### src/rtl/host_cmd_gen_pkg.sv
// host_cmd_gen_pkg
//   Shared definitions for the host-side command initiator: protocol opcode
//   bytes, REQ_CMD encodings, FSM state encoding and per-command TX/RX byte
//   counts, with small helpers that map a command to its frame shape.
package host_cmd_gen_pkg;

    localparam logic [7:0] RF_WR_CMD   = 8'hAA;
    localparam logic [7:0] RF_RD_CMD   = 8'hBB;
    localparam logic [7:0] ALU_OP_CMD  = 8'hCC;
    localparam logic [7:0] ALU_NOP_CMD = 8'hDD;

    typedef enum logic [1:0] {
        REQ_RF_WR   = 2'd0,
        REQ_RF_RD   = 2'd1,
        REQ_ALU_OP  = 2'd2,
        REQ_ALU_NOP = 2'd3
    } req_cmd_e;

    typedef enum logic [1:0] {
        ST_IDLE    = 2'd0,
        ST_SEND    = 2'd1,
        ST_RX_WAIT = 2'd2,
        ST_DONE    = 2'd3
    } state_e;

    localparam int unsigned TX_BYTES_RF_WR   = 3;
    localparam int unsigned TX_BYTES_RF_RD   = 2;
    localparam int unsigned TX_BYTES_ALU_OP  = 4;
    localparam int unsigned TX_BYTES_ALU_NOP = 2;

    localparam int unsigned RX_BYTES_RF_WR   = 0;
    localparam int unsigned RX_BYTES_RF_RD   = 1;
    localparam int unsigned RX_BYTES_ALU     = 2;

    function automatic logic [7:0] cmd_opcode(input req_cmd_e cmd);
        case (cmd)
            REQ_RF_WR:  return RF_WR_CMD;
            REQ_RF_RD:  return RF_RD_CMD;
            REQ_ALU_OP: return ALU_OP_CMD;
            default:    return ALU_NOP_CMD;
        endcase
    endfunction

    // Index of the final byte of the frame for this command.
    function automatic logic [1:0] tx_last_idx(input req_cmd_e cmd);
        case (cmd)
            REQ_RF_WR:  return 2'(TX_BYTES_RF_WR - 1);
            REQ_RF_RD:  return 2'(TX_BYTES_RF_RD - 1);
            REQ_ALU_OP: return 2'(TX_BYTES_ALU_OP - 1);
            default:    return 2'(TX_BYTES_ALU_NOP - 1);
        endcase
    endfunction

    function automatic logic [1:0] rx_bytes(input req_cmd_e cmd);
        case (cmd)
            REQ_RF_WR: return 2'(RX_BYTES_RF_WR);
            REQ_RF_RD: return 2'(RX_BYTES_RF_RD);
            default:   return 2'(RX_BYTES_ALU);
        endcase
    endfunction

endpackage

### src/rtl/host_cmd_gen_if.sv
// host_cmd_gen_if
//   Request, UART TX/RX byte stream and response signals of host_cmd_gen.
//   modport slave : the command generator itself
//   modport master: the environment (request source, UART TX/RX, response sink)
interface host_cmd_gen_if #(
    parameter int WIDTH         = 8,
    parameter int ADDR_WIDTH    = 4,
    parameter int ALU_OUT_WIDTH = 16
);
    logic                     REQ_VALID;
    logic                     REQ_READY;
    logic [1:0]               REQ_CMD;
    logic [ADDR_WIDTH-1:0]    REQ_ADDR;
    logic [WIDTH-1:0]         REQ_DATA;
    logic [WIDTH-1:0]         REQ_OPB;
    logic [3:0]               REQ_FUN;
    logic [WIDTH-1:0]         TX_P_DATA;
    logic                     TX_D_VALID;
    logic                     BUSY;
    logic [WIDTH-1:0]         RX_P_DATA;
    logic                     RX_D_VALID;
    logic [ALU_OUT_WIDTH-1:0] RSP_DATA;
    logic                     RSP_VALID;
    logic                     RSP_ERR;

    modport slave (
        input  REQ_VALID, REQ_CMD, REQ_ADDR, REQ_DATA, REQ_OPB, REQ_FUN,
        input  BUSY, RX_P_DATA, RX_D_VALID,
        output REQ_READY, TX_P_DATA, TX_D_VALID, RSP_DATA, RSP_VALID, RSP_ERR
    );

    modport master (
        output REQ_VALID, REQ_CMD, REQ_ADDR, REQ_DATA, REQ_OPB, REQ_FUN,
        output BUSY, RX_P_DATA, RX_D_VALID,
        input  REQ_READY, TX_P_DATA, TX_D_VALID, RSP_DATA, RSP_VALID, RSP_ERR
    );
endinterface

### src/rtl/host_cmd_gen_rsp_timer.sv
// rsp_timer
//   Response timeout counter. Cleared while clr is high, counts while en is
//   high, expire is high while enabled and the count sits at TIMEOUT_CYCLES-1.
//   Ports: clk, rst_n (async active-low), clr, en, expire.
module rsp_timer #(
    parameter int unsigned TIMEOUT_CYCLES = 4096
) (
    input  logic clk,
    input  logic rst_n,
    input  logic clr,
    input  logic en,
    output logic expire
);
    localparam int unsigned CW = (TIMEOUT_CYCLES > 2) ? $clog2(TIMEOUT_CYCLES) : 1;
    localparam logic [CW-1:0] LAST = CW'(TIMEOUT_CYCLES - 1);

    logic [CW-1:0] cnt_q;

    always_ff @(posedge clk or negedge rst_n) begin
        if (!rst_n) begin
            cnt_q <= '0;
        end else if (clr) begin
            cnt_q <= '0;
        end else if (en && (cnt_q != LAST)) begin
            cnt_q <= cnt_q + CW'(1);
        end
    end

    assign expire = en && (cnt_q == LAST);
endmodule

### src/rtl/host_cmd_gen.sv
// host_cmd_gen
//   Host-side command initiator: takes one request over REQ_VALID/REQ_READY,
//   serialises it as a protocol frame on the UART-TX byte stream, collects the
//   response bytes from the UART-RX stream and reports them with a one-cycle
//   RSP_VALID pulse.
//   Ports: CLK, RST (async active-low), bus (host_cmd_gen_if.slave).
//   Optional: define RSP_TIMEOUT_EN to bound the response wait to
//   TIMEOUT_CYCLES cycles (RSP_ERR=1 on expiry); otherwise RSP_ERR is 0.
module host_cmd_gen
    import host_cmd_gen_pkg::*;
#(
    parameter int          WIDTH          = 8,
    parameter int          ADDR_WIDTH     = 4,
    parameter int          ALU_OUT_WIDTH  = 16,
    parameter int unsigned TIMEOUT_CYCLES = 4096
) (
    input logic           CLK,
    input logic           RST,
    host_cmd_gen_if.slave bus
);
    state_e                   state_q, state_d;
    req_cmd_e                 cmd_q;
    logic [1:0]               idx_q;
    logic                     rx_cnt_q;
    logic [ADDR_WIDTH-1:0]    addr_q;
    logic [WIDTH-1:0]         data_q;
    logic [WIDTH-1:0]         opb_q;
    logic [3:0]               fun_q;
    logic [ALU_OUT_WIDTH-1:0] rsp_q;
    logic [WIDTH-1:0]         tx_byte;

    logic accept, tx_fire, rx_fire, rx_last, tmo, tmr_expire;

`ifdef RSP_TIMEOUT_EN
    logic err_q;

    rsp_timer #(.TIMEOUT_CYCLES(TIMEOUT_CYCLES)) u_rsp_timer (
        .clk    (CLK),
        .rst_n  (RST),
        .clr    (state_q != ST_RX_WAIT),
        .en     (state_q == ST_RX_WAIT),
        .expire (tmr_expire)
    );

    always_ff @(posedge CLK or negedge RST) begin
        if (!RST) begin
            err_q <= 1'b0;
        end else if (accept) begin
            err_q <= 1'b0;
        end else if (tmo) begin
            err_q <= 1'b1;
        end
    end

    assign bus.RSP_ERR = (state_q == ST_DONE) && err_q;
`else
    assign tmr_expire  = 1'b0;
    assign bus.RSP_ERR = 1'b0;
`endif

    always_ff @(posedge CLK or negedge RST) begin
        if (!RST) begin
            state_q <= ST_IDLE;
        end else begin
            state_q <= state_d;
        end
    end

    always_comb begin
        state_d = state_q;
        accept  = 1'b0;
        tx_fire = 1'b0;
        rx_fire = 1'b0;
        rx_last = 1'b0;
        tmo     = 1'b0;
        case (state_q)
            ST_IDLE: begin
                if (bus.REQ_VALID) begin
                    accept  = 1'b1;
                    state_d = ST_SEND;
                end
            end
            ST_SEND: begin
                if (!bus.BUSY) begin
                    tx_fire = 1'b1;
                    if (idx_q == tx_last_idx(cmd_q)) begin
                        state_d = (cmd_q == REQ_RF_WR) ? ST_DONE : ST_RX_WAIT;
                    end
                end
            end
            ST_RX_WAIT: begin
                if (bus.RX_D_VALID) begin
                    rx_fire = 1'b1;
                    rx_last = (({1'b0, rx_cnt_q} + 2'd1) == rx_bytes(cmd_q));
                end
                // A byte completing the response wins over a same-cycle expiry.
                if (rx_last) begin
                    state_d = ST_DONE;
                end else if (tmr_expire) begin
                    tmo     = 1'b1;
                    state_d = ST_DONE;
                end
            end
            default: state_d = ST_IDLE;
        endcase
    end

    always_ff @(posedge CLK or negedge RST) begin
        if (!RST) begin
            cmd_q    <= REQ_RF_WR;
            idx_q    <= '0;
            rx_cnt_q <= 1'b0;
            addr_q   <= '0;
            data_q   <= '0;
            opb_q    <= '0;
            fun_q    <= '0;
            rsp_q    <= '0;
        end else begin
            if (accept) begin
                cmd_q    <= req_cmd_e'(bus.REQ_CMD);
                addr_q   <= bus.REQ_ADDR;
                data_q   <= bus.REQ_DATA;
                opb_q    <= bus.REQ_OPB;
                fun_q    <= bus.REQ_FUN;
                idx_q    <= '0;
                rx_cnt_q <= 1'b0;
                rsp_q    <= '0;
            end
            if (tx_fire) begin
                idx_q <= idx_q + 2'd1;
            end
            if (rx_fire) begin
                rx_cnt_q <= 1'b1;
                // First byte lands low with the upper byte cleared; second byte is the high byte.
                if (rx_cnt_q) begin
                    rsp_q[ALU_OUT_WIDTH-1:WIDTH] <= bus.RX_P_DATA;
                end else begin
                    rsp_q <= ALU_OUT_WIDTH'(bus.RX_P_DATA);
                end
            end
            if (tmo) begin
                rsp_q <= '0;
            end
        end
    end

    always_comb begin
        tx_byte = '0;
        case (idx_q)
            2'd0: tx_byte = WIDTH'(cmd_opcode(cmd_q));
            2'd1: begin
                case (cmd_q)
                    REQ_RF_WR, REQ_RF_RD: tx_byte = WIDTH'(addr_q);
                    REQ_ALU_OP:           tx_byte = data_q;
                    default:              tx_byte = WIDTH'(fun_q);
                endcase
            end
            2'd2: tx_byte = (cmd_q == REQ_RF_WR) ? data_q : opb_q;
            default: tx_byte = WIDTH'(fun_q);
        endcase
    end

    assign bus.REQ_READY  = (state_q == ST_IDLE);
    assign bus.TX_D_VALID = (state_q == ST_SEND);
    assign bus.TX_P_DATA  = (state_q == ST_SEND) ? tx_byte : '0;
    assign bus.RSP_VALID  = (state_q == ST_DONE);
    assign bus.RSP_DATA   = (state_q == ST_DONE) ? rsp_q : '0;

endmodule

### src/flat_wrapper.sv
// flat-port wrapper written by rule: the top's interface ports become plain ports
module host_cmd_gen_flat import host_cmd_gen_pkg::*;
#(
    parameter int          WIDTH          = 8,
    parameter int          ADDR_WIDTH     = 4,
    parameter int          ALU_OUT_WIDTH  = 16,
    parameter int unsigned TIMEOUT_CYCLES = 4096
)
  (CLK, RST, bus_REQ_VALID, bus_REQ_CMD, bus_REQ_ADDR, bus_REQ_DATA, bus_REQ_OPB, bus_REQ_FUN, bus_BUSY, bus_RX_P_DATA, bus_RX_D_VALID, bus_REQ_READY, bus_TX_P_DATA, bus_TX_D_VALID, bus_RSP_DATA, bus_RSP_VALID, bus_RSP_ERR);
  host_cmd_gen_if #(.WIDTH(WIDTH), .ADDR_WIDTH(ADDR_WIDTH), .ALU_OUT_WIDTH(ALU_OUT_WIDTH)) bus_i ();
  input logic CLK;
  input logic RST;
  input wire logic [$bits(bus_i.REQ_VALID)-1:0] bus_REQ_VALID;
  input wire logic [$bits(bus_i.REQ_CMD)-1:0] bus_REQ_CMD;
  input wire logic [$bits(bus_i.REQ_ADDR)-1:0] bus_REQ_ADDR;
  input wire logic [$bits(bus_i.REQ_DATA)-1:0] bus_REQ_DATA;
  input wire logic [$bits(bus_i.REQ_OPB)-1:0] bus_REQ_OPB;
  input wire logic [$bits(bus_i.REQ_FUN)-1:0] bus_REQ_FUN;
  input wire logic [$bits(bus_i.BUSY)-1:0] bus_BUSY;
  input wire logic [$bits(bus_i.RX_P_DATA)-1:0] bus_RX_P_DATA;
  input wire logic [$bits(bus_i.RX_D_VALID)-1:0] bus_RX_D_VALID;
  output wire logic [$bits(bus_i.REQ_READY)-1:0] bus_REQ_READY;
  output wire logic [$bits(bus_i.TX_P_DATA)-1:0] bus_TX_P_DATA;
  output wire logic [$bits(bus_i.TX_D_VALID)-1:0] bus_TX_D_VALID;
  output wire logic [$bits(bus_i.RSP_DATA)-1:0] bus_RSP_DATA;
  output wire logic [$bits(bus_i.RSP_VALID)-1:0] bus_RSP_VALID;
  output wire logic [$bits(bus_i.RSP_ERR)-1:0] bus_RSP_ERR;
  assign bus_i.REQ_VALID = bus_REQ_VALID;
  assign bus_i.REQ_CMD = bus_REQ_CMD;
  assign bus_i.REQ_ADDR = bus_REQ_ADDR;
  assign bus_i.REQ_DATA = bus_REQ_DATA;
  assign bus_i.REQ_OPB = bus_REQ_OPB;
  assign bus_i.REQ_FUN = bus_REQ_FUN;
  assign bus_i.BUSY = bus_BUSY;
  assign bus_i.RX_P_DATA = bus_RX_P_DATA;
  assign bus_i.RX_D_VALID = bus_RX_D_VALID;
  assign bus_REQ_READY = bus_i.REQ_READY;
  assign bus_TX_P_DATA = bus_i.TX_P_DATA;
  assign bus_TX_D_VALID = bus_i.TX_D_VALID;
  assign bus_RSP_DATA = bus_i.RSP_DATA;
  assign bus_RSP_VALID = bus_i.RSP_VALID;
  assign bus_RSP_ERR = bus_i.RSP_ERR;
  host_cmd_gen #(.WIDTH(WIDTH), .ADDR_WIDTH(ADDR_WIDTH), .ALU_OUT_WIDTH(ALU_OUT_WIDTH), .TIMEOUT_CYCLES(TIMEOUT_CYCLES)) u_core (.CLK(CLK), .RST(RST), .bus(bus_i));
endmodule
### config.mk
export PLATFORM = asap7
export DESIGN_NAME = host_cmd_gen_flat
export DESIGN_NICKNAME = d
export VERILOG_FILES = /design/src/rtl/host_cmd_gen_pkg.sv /design/src/rtl/host_cmd_gen_if.sv /design/src/rtl/host_cmd_gen_rsp_timer.sv /design/src/rtl/host_cmd_gen.sv /design/src/flat_wrapper.sv
export SDC_FILE = /design/constraint.sdc
export NUM_CORES = 1
export LEC_CHECK = 0
export BUFFER_PORTS_ARGS = -buffer_cell BUFx2_ASAP7_75t_R
export CORE_MARGIN = 2
export CORE_UTILIZATION = 55
export CORNER = TC
export DETAILED_ROUTE_END_ITERATION = 8
export PLACE_DENSITY = 0.9
export SYNTH_ARGS = -nofsm -noshare
export SYNTH_HDL_FRONTEND = slang
export SYNTH_HIERARCHICAL = 1
export SYNTH_MINIMUM_KEEP_SIZE = 0
export SYNTH_SLANG_ARGS = --single-unit
export TNS_END_PERCENT = 10
### constraint.sdc
# times in ps, capacitances in fF
create_clock -name CLK -period 270 [get_ports CLK]
set_input_delay 54 -clock CLK [delete_from_list [all_inputs] [get_ports CLK]]
set_output_delay 54 -clock CLK [all_outputs]
set_load 0.5 [all_outputs]
* Word level (Yosys, flattened, before mapping)
Cells that the tools add are included.
** Storage, ports and cells
- Word-level logic and storage cells :: 66
- Bits of input ports :: 39
- Output and inout port bits :: 28
- Flip-flop bits (word level) :: 47
** Cells by class
- Add/sub/neg operators :: 2
- Multiplexer cells :: 34
- Equal/unequal tests :: 13
- Reductions and logical operators :: 7
** Operator list (number)
- $mux W16 :: 3
- $mux W8 :: 4
- $pmux W8 S3 :: 1
- $pmux W7 S3 :: 1
- $mux W2 :: 10
- $pmux W8 S2 :: 1
- $mux W1 :: 11
- $eq A2 B2 Y1 const B :: 4
- $pmux W2 S2 :: 2
- $eq A2 B1 Y1 const B :: 3
- $logic_not A2 Y1 :: 3
- $pmux W2 S3 :: 1
- $eq A2 B2 Y1 :: 2
- $ne A2 B1 Y1 const B :: 2
- $ne A2 B2 Y1 const B :: 2
- $reduce_and A4 Y1 :: 1
- $reduce_bool A2 Y1 :: 2
- $add A1 B1 Y2 const B :: 1
- $add A2 B1 Y2 const B :: 1
- $reduce_or A2 Y1 :: 1

* Logic depth before layout (Yosys ltp)
Gate-level depths: netlist of run 1.
- Depth in word-level cells :: 9
- Gate-level depth with buffers :: 7
- Gate-level depth less buffers :: 5

* Worst setup path after synthesis of run 1
No wires, ideal clock.
- Kind :: register to output
- Start :: register u_core.idx_q[1]
- End :: output bus_TX_P_DATA[6]
- Setup slack :: 12.0 ps
- Required time :: 216.0 ps
- Cell stages (with the launch flop) :: 6
- Buffers on the path :: 1
- Data arrival time :: 204.0 ps
- Cell sequence :: DFFASRHQNx1 > INVx1 > BUFx3 > AO21x1 > OA211x2 > OA21x2
** On the way
- Cells in the longest elaborated chain, start to end :: 3
- Elaborated cells between the ends (all ways) :: 5
- Classes of those cells :: eq/ne (2); mux (2); reduce/logical (1)
** RTL lines
- start: declaration :: RTL line host_cmd_gen.sv:23 : logic [1:0] idx_q;
- start signal: assignment :: RTL line host_cmd_gen.sv:130 : idx_q <= idx_q + 2'd1;
- $eq A2 B2 Y1, or another cell as far along :: RTL line host_cmd_gen.sv:149 : case (idx_q)
- $pmux W8 S3 (*) :: RTL line host_cmd_gen.sv:149
- $mux W8 (*) :: RTL line host_cmd_gen.sv:165 : assign bus.TX_P_DATA = (state_q == ST_SEND) ? tx_byte : '0;
- end: declaration :: RTL line flat_wrapper.sv:23 : output wire logic [$bits(bus_i.TX_P_DATA)-1:0] bus_TX_P_DATA;
Every way passes the cells marked *; elsewhere a longest branch is shown, timed or not.

* Worst setup path in the final report of run 1
- Start :: register u_core.cmd_q[1]
- End :: output bus_TX_P_DATA[7]
** On the way
- Cells in the longest elaborated chain, start to end :: 5
- Elaborated cells between the ends (all ways) :: 8
- Classes of those cells :: eq/ne (2); mux (4); reduce/logical (2)
** RTL lines
- start: declaration :: RTL line host_cmd_gen.sv:22 : req_cmd_e cmd_q;
- start signal: assignment :: RTL line host_cmd_gen.sv:120 : cmd_q <= req_cmd_e'(bus.REQ_CMD);
- $eq A2 B1 Y1 or $logic_not A2 Y1 (tied branches) :: RTL line host_cmd_gen.sv:152, host_cmd_gen.sv:158
- $reduce_or A2 Y1 :: RTL line host_cmd_gen.sv:152 : case (cmd_q)
- $pmux W8 S2 :: RTL line host_cmd_gen.sv:152
- $pmux W8 S3 (*) :: RTL line host_cmd_gen.sv:149
- $mux W8 (*) :: RTL line host_cmd_gen.sv:165
Marked as above.

==> results of run 1 <==
[worst min path at each step]
stage,to,slack [ps],cells past startpoint
CTS,u_core/addr_q[1],8,2
global route,u_core/rsp_q[15],5,2
global placement,u_core/state_q[1],60,1
finish,u_core/rsp_q[4],7,2
detailed placement,u_core/state_q[1],61,1
floorplan,u_core/addr_q[0],33,0
[area by class of cell]
cell class / count / area, µm² / area share, %
tap: 60 / 1.75 / 3.44
multi-input combinational: 183 / 18.6 / 36.5
clock inverter: 1 / 0.0729 / 0.143
inverter: 30 / 1.43 / 2.81
tie: 48 / 2.10 / 4.12
timing repair buffer: 98 / 8.43 / 16.6
clock buffer: 7 / 0.744 / 1.46
sequential: 47 / 17.8 / 35.0
[repair_timing]
item                                    in CTS  in global routing
endpoints found under the setup margin      27                 35
resized for setup                           15                 10
pin swaps                                    7                  4
setup buffers                                5                  6
[cells in the mapped netlist, types with 7 or more instances]
library cell	number	area (µm²)
AND2x2	16	1.40
AND3x1	8	0.700
BUFx3	7	0.612
INVx1	28	1.22
AO21x1	36	3.15
OAI21x1	8	0.933
NOR2x1	35	3.06
OA21x2	19	1.94
DFFASRHQNx1	47	17.8
OA211x2	11	1.28
AO22x1	8	1.05
NAND2x1	12	1.05
[registers in the layout (all words and copies together) (netlist names)]
| register | cells |
|---|---|
| u_core/rsp_q | 16 |
| u_core/data_q | 8 |
| u_core/opb_q | 8 |
| u_core/addr_q | 4 |
| u_core/fun_q | 4 |
| u_core/cmd_q | 2 |
| u_core/idx_q | 2 |
| u_core/state_q | 2 |
| u_core/rx_cnt_q | 1 |
[metrics by stage]
step	instances	TNS (ps)	setup slack [ps]	util, %	hold WS, ps
after floorplan	326	0	12.0	-	32.8
after global placement	455	0	5.93	71.0	60.3
after detailed placement	455	0	3.00	71.0	61.2
after CTS	468	-1060	-61.9	73.7	8.41
after global routing	474	-1277	-69.4	75.1	5.13
final	474	-1050	-63.0	75.1	6.54
[where the power goes]
part | switching [mW] | internal, mW
clock | 0.0662 | 0.0484
sequential | 0.00682 | 0.161
combinational | 0.0177 | 0.0172
[layer usage]
layer	part of all wire [%]	wire length [µm]
M2	34	306
M3	46	421
M4	14	129
M5	6.0	55
M6	0	0
M7	0	0
[critical path, stage by stage, from the launching register on]
cell and delay, ps:
DFFASRHQNx1 80, BUFx3 32, AO21x1 21, OA211x2 35, OA21x2 26, NOR2x1 11, BUFx3 17
[logic make-up (layout without fill, tap and decap cells)]
kind of cell	after synthesis	after routing
AOI/OAI and AO/OA	97	97
xor gates and xnor gates	1	1
buffers and inverters	48	136
DFF	47	47
other	2	48
and+or+nand+nor	85	85
==> key figures, run 1 <==
Global route
  – Pin count of the biggest net entering global routing: 48
  – Grt M3 use: 13.3%
  – GR Util M2: 15.1%
  – Number of global-route vias before repair: 2784
  – Overall Global Routing Usage: 6.83%
  – Total grt overflow: 0
  – First-pass GRT wire length: 1380 µm
  – GR Util M4: 2.84%
  – GR peak layer: M2

Critical path
  – CP arrival: 279 ps
  – Critical path origin: u_core/cmd_q[1]
  – R2r startpoint: u_core/state_q[0]
  – Worst-path maximum fanout: 5
  – Data required time at the worst endpoint: 216 ps
  – Crit path kind: reg2out
  – CP endpoint kind: primary output
  – Crit Reg-Reg Endpoint: u_core/idx_q[0]
  – Nature of the critical path startpoint: register
  – Worst R2R Path Depth: 7
  – Worst setup path endpoint: bus_TX_P_DATA[7]
  – Reg2reg setup slack: 9 ps

Pwr
  – Leak: 49.1 nW
  – PwrDens: 6230 nW/µm²
  – VDD IR max: 2.67 mV
  – Power Total: 0.317 mW

Synthesis
  – Compound-Gate Fraction of Synth Area: 26.6%
  – Yosys cell types: 31
  – Async SR Flop Fraction: 100%
  – Cells after Synth: 280
  – Synth Area per Inst: 0.141 µm²
  – Synth Flop Type: DFFASRHQNx1
  – Mapped Area: 39.4 µm²
  – Largest family of logic cells by synthesized area: compound AO/OA/AOI/OAI gates
  – Register area share after synthesis: 45.3%
  – Simple-gate portion of the synthesized area: 19.2%
  – Xor/xnor share of the synthesized area: 0.408%
  – Ys Warns: 33
  – Synth Register Bits: 47
  – Adder-cell share of the synthesized area: 0%

Layout
  – Share of cells above drive strength 1: 41.1%
  – Fill count: 328
  – Layout net count: 452
  – Area Growth Syn to Fin: 29.4%
  – Most frequent cells in the layout: BUFx2, DFFASRHQNx1, TIEHIx1
  – Most common cell after layout, fill and taps aside: BUFx2
  – Design Area, Final: 50.9 µm²
  – Ant. Diodes: 0

Timing
  – Final Hold Viols: 0
  – Crit path time final: 333 ps
  – Rel. slew slack: 71.3%
  – Max-slew violations: 0
  – Setup Viol. Count Final: 27
  – Worst slew pin tran: 91.7 ps
  – Clock Skew: 4.91 ps
  – Peak Freq: 3000 MHz
  – Final WS setup: -63.0 ps
  – Fin crit share: 123%
  – Unrepaired setup endpoints after global routing: true

Clocking
  – Worst skew pair latency: 56 ps
  – H-tree depth: 2
  – Root Buffer: BUFx2
  – CTS clock-pin slew for the worst setup and hold paths: 44 ps
  – Cts hold-fix bufs: 0
  – CTS tree: done
  – Clk sinks: 47
  – Num CTS Buffers: 5
  – Clock tree buffer depth: 2

Detailed routing
  – Initial drt markers: 88
  – DRT Wirelength: 911 µm
  – DR pass1 iterations: 4
  – Avg WL per Cell: 1.92 µm
  – Final ANT Viol Nets: 0
  – DR vias: 3120
  – # DRC: 0
  – Number of vias per cell: 6.58

Min path
  – Worst Hold Class: in2async

Floorplanning
  – Die height: 12.5 µm
  – Die width: 12.5 µm
  – IO Pins: 67
  – Row Count: 30
  – Die ar.: 155 µm²
  – Initial Util: 58.0%
  – Core Area: 67.8 µm²

Flow run
  – Max Cap Viol: 0

Place
  – IO Port Bufs: 65
  – Post-DP Area: 48.1 µm²
  – HPWL Detailed: 678 µm
  – Routability cong.: 0.572

Outcome
  – Status: complete, but fails checks
  – Violated checks: setup timing
Note: power is estimated with default switching activity, not from simulation.
==> run 2: changes to the inputs <==
Settings changed: TNS_END_PERCENT 10 to default.
==> run 2 against run 1 <==
- the run still ends with setup timing unresolved
- register-to-register slack worse by 6 ps
- die area stayed put
- maximum frequency grew 0.11%
- via count increased by 2.8%
- combinational power up 1%
- final area up 4.9%
- power grew 1.2%
- global-route usage is 0.46 points higher
- non-clock buffer count rose by 9
- core utilization increased by 3.7 points
- highest routed layer unchanged
==> key figures, run 2 (synthesized netlist as in run 1, its figures left out) <==
Outcome
  – Status: complete, but fails checks
  – Violated checks: setup timing

Layout
  – Share of cells above drive strength 1: 46.8% (+5.8 points)
  – Top flop regs: u_core/rsp_q: 16 flops, u_core/data_q: 8 flops, u_core/opb_q: 8 flops
  – Most frequent cells in the layout: BUFx3, DFFASRHQNx1, TIEHIx1
  – Most common cell after layout, fill and taps aside: BUFx3
  – Ant. Diodes: 0 (unchanged)
  – Final std cells w/o fill: 485 (+2.3%)
  – Most flop-heavy register: u_core/rsp_q
  – Max FFs per register: 16 (unchanged)
  – Area Growth Syn to Fin: 35.8%
  – Layout net count: 463 (+2.4%)

Timing
  – Final WS setup: -62.6 ps (+0.379 ps)
  – Fin crit share: 123% (-0.14 points)
  – Peak Freq: 3010 MHz (+0.11%)
  – Worst slew pin tran: 118 ps (+25.8 ps)
  – Max-slew violations: 0 (unchanged)
  – Clock Skew: 5.08 ps (+0.175 ps)
  – Unrepaired setup endpoints after global routing: true
  – Crit path time final: 333 ps (-0.379 ps)
  – Setup Viol. Count Final: 26 (-3.7%)
  – Final Hold Viols: 0 (unchanged)
  – Rel. slew slack: 63.3% (-8.1 points)

Detailed routing
  – DRT Wirelength: 973 µm (+6.8%)
  – Number of vias per cell: 6.61 (+0.46%)
  – DR vias: 3207 (+2.8%)
  – WL M3: 470 µm (+12%)
  – Avg WL per Cell: 2.01 µm (+4.4%)
  – DR pass1 iterations: 3 (-1)
  – Final ANT Viol Nets: 0 (unchanged)
  – Initial drt markers: 72 (-18%)
  – M4 wire length: 140 µm (+8.5%)
  – M2 WL: 311 µm (+1.6%)
  – DR top layer: M5
  – # DRC: 0 (unchanged)

Critical path
  – Reg2reg setup slack: 3 ps (-6 ps)
  – Nature of the critical path startpoint: register
  – CP peak stage delay: 80 ps (about the same)
  – Worst-path maximum fanout: 5 (unchanged)
  – Crit path kind: reg2out
  – Critical path origin: u_core/cmd_q[1]
  – CP endpoint kind: primary output
  – Worst R2R Path Depth: 6 (-1)
  – Data required time at the worst endpoint: 216 ps (about the same)
  – Crit Reg-Reg Endpoint: u_core/cmd_q[1]
  – Max stage delay cell, worst path: DFFASRHQNx1
  – R2r startpoint: u_core/state_q[0]
  – CP arrival: 279 ps (about the same)
  – CP cell instances: BUFx6f -> AND2x4 -> AO21x1 -> AO32x1 -> OA21x2 -> BUFx3

Global route
  – Pin count of the biggest net entering global routing: 48 (unchanged)
  – Number of global-route vias before repair: 2890 (+3.8%)
  – Total grt overflow: 0 (unchanged)
  – Overall Global Routing Usage: 7.29% (+0.46 points)
  – First-pass GRT wire length: 1470 µm (+6.2%)

Place
  – Routability cong.: 0.572 (unchanged)
  – HPWL Detailed: 678 µm (unchanged)
  – Dpl ws: 3.00 ps (unchanged)
  – DP Cell Count: 455 (unchanged)
  – IO Port Bufs: 65 (unchanged)

Floorplanning
  – Initial Util: 58.0% (unchanged)
  – Die ar.: 155 µm² (unchanged)
  – IO Pins: 67 (unchanged)
  – Die width: 12.5 µm (unchanged)
  – Core Area: 67.8 µm² (unchanged)
  – Row Count: 30 (unchanged)
  – Die height: 12.5 µm (unchanged)

Flow run
  – Max Cap Viol: 0 (unchanged)

Pwr
  – VDD IR max: 2.67 mV (-0.15%)
  – Power Total: 0.321 mW (+1.2%)
  – Leak: 54.3 nW (+11%)
  – PwrDens: 6010 nW/µm² (-3.6%)

Clocking
  – Clk sinks: 47 (unchanged)
  – CTS clock-pin slew for the worst setup and hold paths: 42 ps (-2 ps)
  – Clock tree buffer depth: 2 (unchanged)
  – Worst skew pair latency: 56 ps (about the same)
  – Root Buffer: BUFx2
  – H-tree depth: 2 (unchanged)
  – Cts hold-fix bufs: 0 (unchanged)
  – Num CTS Buffers: 5 (unchanged)
  – CTS tree: done

Min path
  – Worst Hold Class: in2async
[run 2: cell count changes in the layout (fill, tap and decap cells not counted), moves of 15 or more]
| cell | change |
|---|---|
| BUFx2 | -18 |
| NOR2x1 | -15 |
| BUFx3 | +24 |
| NOR2x2 | +15 |
[run 2: worst max-delay path by stage]
stage	end	slack, ps	cells past startpoint
floorplan	bus_TX_P_DATA[6]	12	5
global placement	bus_TX_P_DATA[3]	6	6
detailed placement	bus_TX_P_DATA[6]	3	5
CTS	bus_TX_P_DATA[7]	-62	6
global route	bus_TX_P_DATA[3]	-69	5
finish	bus_TX_P_DATA[3]	-63	6
[run 2: critical path, delay by kind of cell, from the launching register on]
kind            cells  cell delay, ps
flops               1              80
compound gates      3              78
buf+inv             2              46
simple gates        1              19
[run 2: layer usage]
layer | vias to the layer above | track usage [%]
M6 | 0 | 0
M5 | 0 | 2.11
M7 | - | 0
M4 | 50 | 2.47
M2 | 1685 | 16.3
M3 | 289 | 14.7
M1 | 1183 | -
[run 2: cell type report]
cell class	instances	area [µm²]
clock inverter	1	0.0729
sequential	47	17.8
multi-input combinational	185	19.9
clock buffer	7	0.744
inverter	30	1.46
tie	48	2.10
timing repair buffer	107	9.56
fill	300	14.4
tap	60	1.75
[run 2: report_power, final]
group          total (mW)  switching (mW)  leakage [nW]  internal (mW)
Sequential          0.171         0.00964          8.33          0.161
Clock               0.115          0.0667         0.964         0.0484
Combinational      0.0353          0.0180          45.1         0.0172
[run 2: metrics by stage]
step | setup TNS [ps] | utilization (%) | area, µm² | hold WS, ps
after global routing | -1147 | 78.8 | 53.4 | 6.00
final | -963 | 78.8 | 53.4 | 3.31
after global placement | 0 | 71.0 | 48.1 | 60.3
after detailed placement | 0 | 71.0 | 48.1 | 61.2
after CTS | -895 | 76.7 | 52.0 | 8.41
after floorplan | 0 | - | 41.4 | 32.8
[run 2: timing repair]
item                       in CTS  in global routing
setup buffers                  12                  8
cloned                          2                  0
resized for setup              51                 14
pin swaps                      16                  3
setup endpoints to repair      27                 36
==> run 3: changes to the inputs <==
Settings changed: ABC_AREA from default to 1, CORE_UTILIZATION 55 to 56, MAX_ROUTING_LAYER from default to M5, PLACE_DENSITY 0.9 to 0.91.
==> run 3 against run 2 <==
- the run still ends with setup timing unresolved
- register-to-register slack about the same
- final cell count increased by 11%
- first-iteration DRC count increased by 8.3%
- die area increased by 4.9%
- largest power group is now combinational cells
==> key figures, run 3 <==
Synthesis
  – Top cell type's share of synthesized area: 41.5% (-3.8 points)
  – Register area share after synthesis: 41.5% (-3.8 points)
  – Largest family of logic cells by synthesized area: simple AND/OR/NAND/NOR gates
  – Xor/xnor share of the synthesized area: 1.49% (+1.1 points)
  – Compound-Gate Fraction of Synth Area: 21.5% (-5.0 points)
  – Top post-synthesis cells by count: NOR2x1, DFFASRHQNx1, INVx1, AO21x1, NAND2x1
  – Synth Area per Inst: 0.133 µm² (-5.0%)
  – Simple-gate portion of the synthesized area: 25.7% (+6.5 points)
  – Async SR Flop Fraction: 100% (unchanged)
  – Synth Flop Type: DFFASRHQNx1
  – Ys Warns: 33 (unchanged)
  – Yosys cell types: 30 (-3.2%)
  – Mapped Area: 43.0 µm² (+9.2%)
  – Count leader, synth: NOR2x1
  – Cells after Synth: 322 (+15%)
  – Area contributors post-synth: DFFASRHQNx1, NOR2x1, AO21x1, AOI21x1, NAND2x1
  – Adder-cell share of the synthesized area: 0% (unchanged)
  – Post-synth top area cell: DFFASRHQNx1
  – Synth Register Bits: 47 (unchanged)

Global route
  – Number of global-route vias before repair: 3324 (+15%)
  – Pin count of the biggest net entering global routing: 25 (-48%)
  – Overall Global Routing Usage: 10.5% (+3.2 points)
  – Total grt overflow: 0 (unchanged)
  – First-pass GRT wire length: 1700 µm (+16%)

Timing
  – Worst slew pin tran: 113 ps (-4.13 ps)
  – Setup Viol. Count Final: 27 (+3.8%)
  – Final Hold Viols: 0 (unchanged)
  – Rel. slew slack: 64.6% (+1.3 points)
  – Final WS setup: -79.5 ps (-16.9 ps)
  – Max-slew violations: 0 (unchanged)
  – Peak Freq: 2860 MHz (-4.8%)
  – Unrepaired setup endpoints after global routing: true
  – Crit path time final: 350 ps (+16.9 ps)
  – Fin crit share: 129% (+6.3 points)
  – Clock Skew: 7.62 ps (+2.54 ps)

Detailed routing
  – M4 wire length: 165 µm (+18%)
  – DR pass1 iterations: 4 (+1)
  – Final ANT Viol Nets: 0 (unchanged)
  – WL M3: 630 µm (+34%)
  – DR vias: 3615 (+13%)
  – # DRC: 0 (unchanged)
  – M2 WL: 370 µm (+19%)
  – Avg WL per Cell: 2.32 µm (+16%)
  – DRT Wirelength: 1250 µm (+28%)
  – Initial drt markers: 78 (+8.3%)
  – Number of vias per cell: 6.72 (+1.6%)

Clocking
  – Num CTS Buffers: 5 (unchanged)
  – Clk sinks: 47 (unchanged)
  – Clock tree buffer depth: 2 (unchanged)
  – Cts hold-fix bufs: 0 (unchanged)
  – Root Buffer: BUFx2
  – Worst skew pair latency: 60 ps (+4 ps)
  – H-tree depth: 2 (unchanged)
  – CTS tree: done
  – CTS clock-pin slew for the worst setup and hold paths: 49 ps (+7 ps)

Layout
  – Top flop regs: u_core/rsp_q: 16 flops, u_core/data_q: 8 flops, u_core/opb_q: 8 flops
  – Layout net count: 514 (+11%)
  – Share of cells above drive strength 1: 39.5% (-7.3 points)
  – Max FFs per register: 16 (unchanged)
  – Ant. Diodes: 0 (unchanged)
  – Final core utilization: 78.4% (-0.37 points)
  – Area Growth Syn to Fin: 32.8%
  – Most frequent cells in the layout: BUFx3, DFFASRHQNx1, TIEHIx1
  – Most common cell after layout, fill and taps aside: BUFx3
  – Fill count: 318 (+6.0%)
  – Most flop-heavy register: u_core/rsp_q
  – Final std cells w/o fill: 538 (+11%)

Critical path
  – Crit path kind: reg2out
  – CP arrival: 296 ps (+17 ps)
  – Worst-path maximum fanout: 6 (+1)
  – Reg2reg setup slack: 3 ps (about the same)
  – Crit Reg-Reg Endpoint: u_core/rsp_q[13]
  – Data required time at the worst endpoint: 216 ps (about the same)
  – CP endpoint kind: primary output
  – Nature of the critical path startpoint: register
  – Worst R2R Path Depth: 7 (+1)
  – R2r startpoint: u_core/state_q[1]

Pwr
  – Leak: 44.7 nW (-18%)
  – PwrDens: 26700 nW/µm² (+340%)
  – VDD IR max: 6.89 mV (+160%)

Outcome
  – Status: complete, but fails checks
  – Violated checks: setup timing

Flow run
  – Max Cap Viol: 0 (unchanged)

Floorplanning
  – Row Count: 31 (+3.3%)
  – Initial Util: 59.1% (+1.0 points)
  – Die width: 12.8 µm (+2.4%)
  – Die height: 12.8 µm (+2.4%)
  – Core Area: 72.8 µm² (+7.3%)
  – Die ar.: 163 µm² (+4.9%)
  – IO Pins: 67 (unchanged)

Place
  – HPWL Detailed: 749 µm (+10%)
  – DP Cell Count: 497 (+9.2%)
  – Routability cong.: 0.691 (+21%)
  – IO Port Bufs: 65 (unchanged)

Min path
  – Worst Hold Class: in2async
[run 3: cell count changes after synthesis, sizes merged, moves of 5 or more]
| cell | delta |
|---|---|
| AO21 | +5 |
| AOI21 | +14 |
| INV | +15 |
| NAND2 | +14 |
| NOR2 | +18 |
| OA21 | -14 |
| OA211 | -11 |
[run 3: power breakdown]
part	internal [mW]	total, mW	switching [mW]
combinational	0.486	0.983	0.497
sequential	0.343	0.426	0.0835
clock	0.0400	0.112	0.0716
[run 3: area by class of cell]
type	instances	area [µm²]	area share [%]
Clock buffer	7	0.642	1.12
Clock inverter	1	0.0875	0.153
Tie cell	48	2.10	3.68
Sequential cell	47	17.8	31.2
Inverter	45	2.13	3.73
Tap cell	62	1.81	3.17
Timing Repair Buffer	116	10.7	18.7
Multi-Input combinational cell	212	21.8	38.2
[run 3: how the worst max path moves through the flow]
stage / start / to / slack [ps] / cells past startpoint
after detailed placement: u_core/cmd_q[0] / bus_TX_P_DATA[0] / -3 / 6
after global placement: u_core/cmd_q[0] / bus_TX_P_DATA[0] / -0.7 / 6
after floorplan: u_core/cmd_q[1] / bus_TX_P_DATA[0] / 27 / 5
final: u_core/idx_q[1] / bus_TX_P_DATA[4] / -80 / 7
after CTS: u_core/idx_q[1] / bus_TX_P_DATA[2] / -62 / 8
after global routing: u_core/idx_q[1] / bus_TX_P_DATA[4] / -85 / 7
[run 3: kinds of logic after synthesis]
group / count (synthesis)
xor+xnor: 4
buf+inv: 63
flops: 47
compound gates: 87
other cells: 2
simple gates: 119
[run 3: per-stage QoR]
stage / setup WS (ps) / power, mW / hold slack [ps] / area (µm²) / setup TNS (ps)
final: -79.5 / 1.52 / 3.51 / 57.1 / -981
after global routing: -85.0 / 1.56 / 2.67 / 57.1 / -1173
after CTS: -62.4 / 1.42 / 6.99 / 55.5 / -703
after detailed placement: -2.60 / 1.19 / 70.1 / 51.4 / -28.1
after global placement: -0.695 / 1.17 / 69.5 / 51.4 / -0.695
after floorplan: 26.6 / 1.06 / 32.8 / 45.0 / 0
[run 3: repair_timing]
| item | in CTS | in global routing |
|---|---|---|
| cloned | 2 | 0 |
| pin swaps | 26 | 12 |
| resized for setup | 45 | 13 |
| endpoints found under the setup margin | 27 | 46 |
| setup buffers | 21 | 10 |
[run 3: worst max-delay path, cell delays in order (launching register included)]
cell and delay (ps):
DFFASRHQNx1 89, INVx3 19, NAND2x2 25, BUFx6f 23, NOR2x2 20, OAI21x1 21
AOI21x1 14, BUFx3 20
[run 3: metal layers]
metal	up-vias	share of wire (%)	track usage (%)
M1	1276	-	-
M2	1912	30	16.6
M3	357	51	16.4
M4	70	13	2.99
M5	0	6.5	3.49
M6	0	0	-
M7	-	0	-
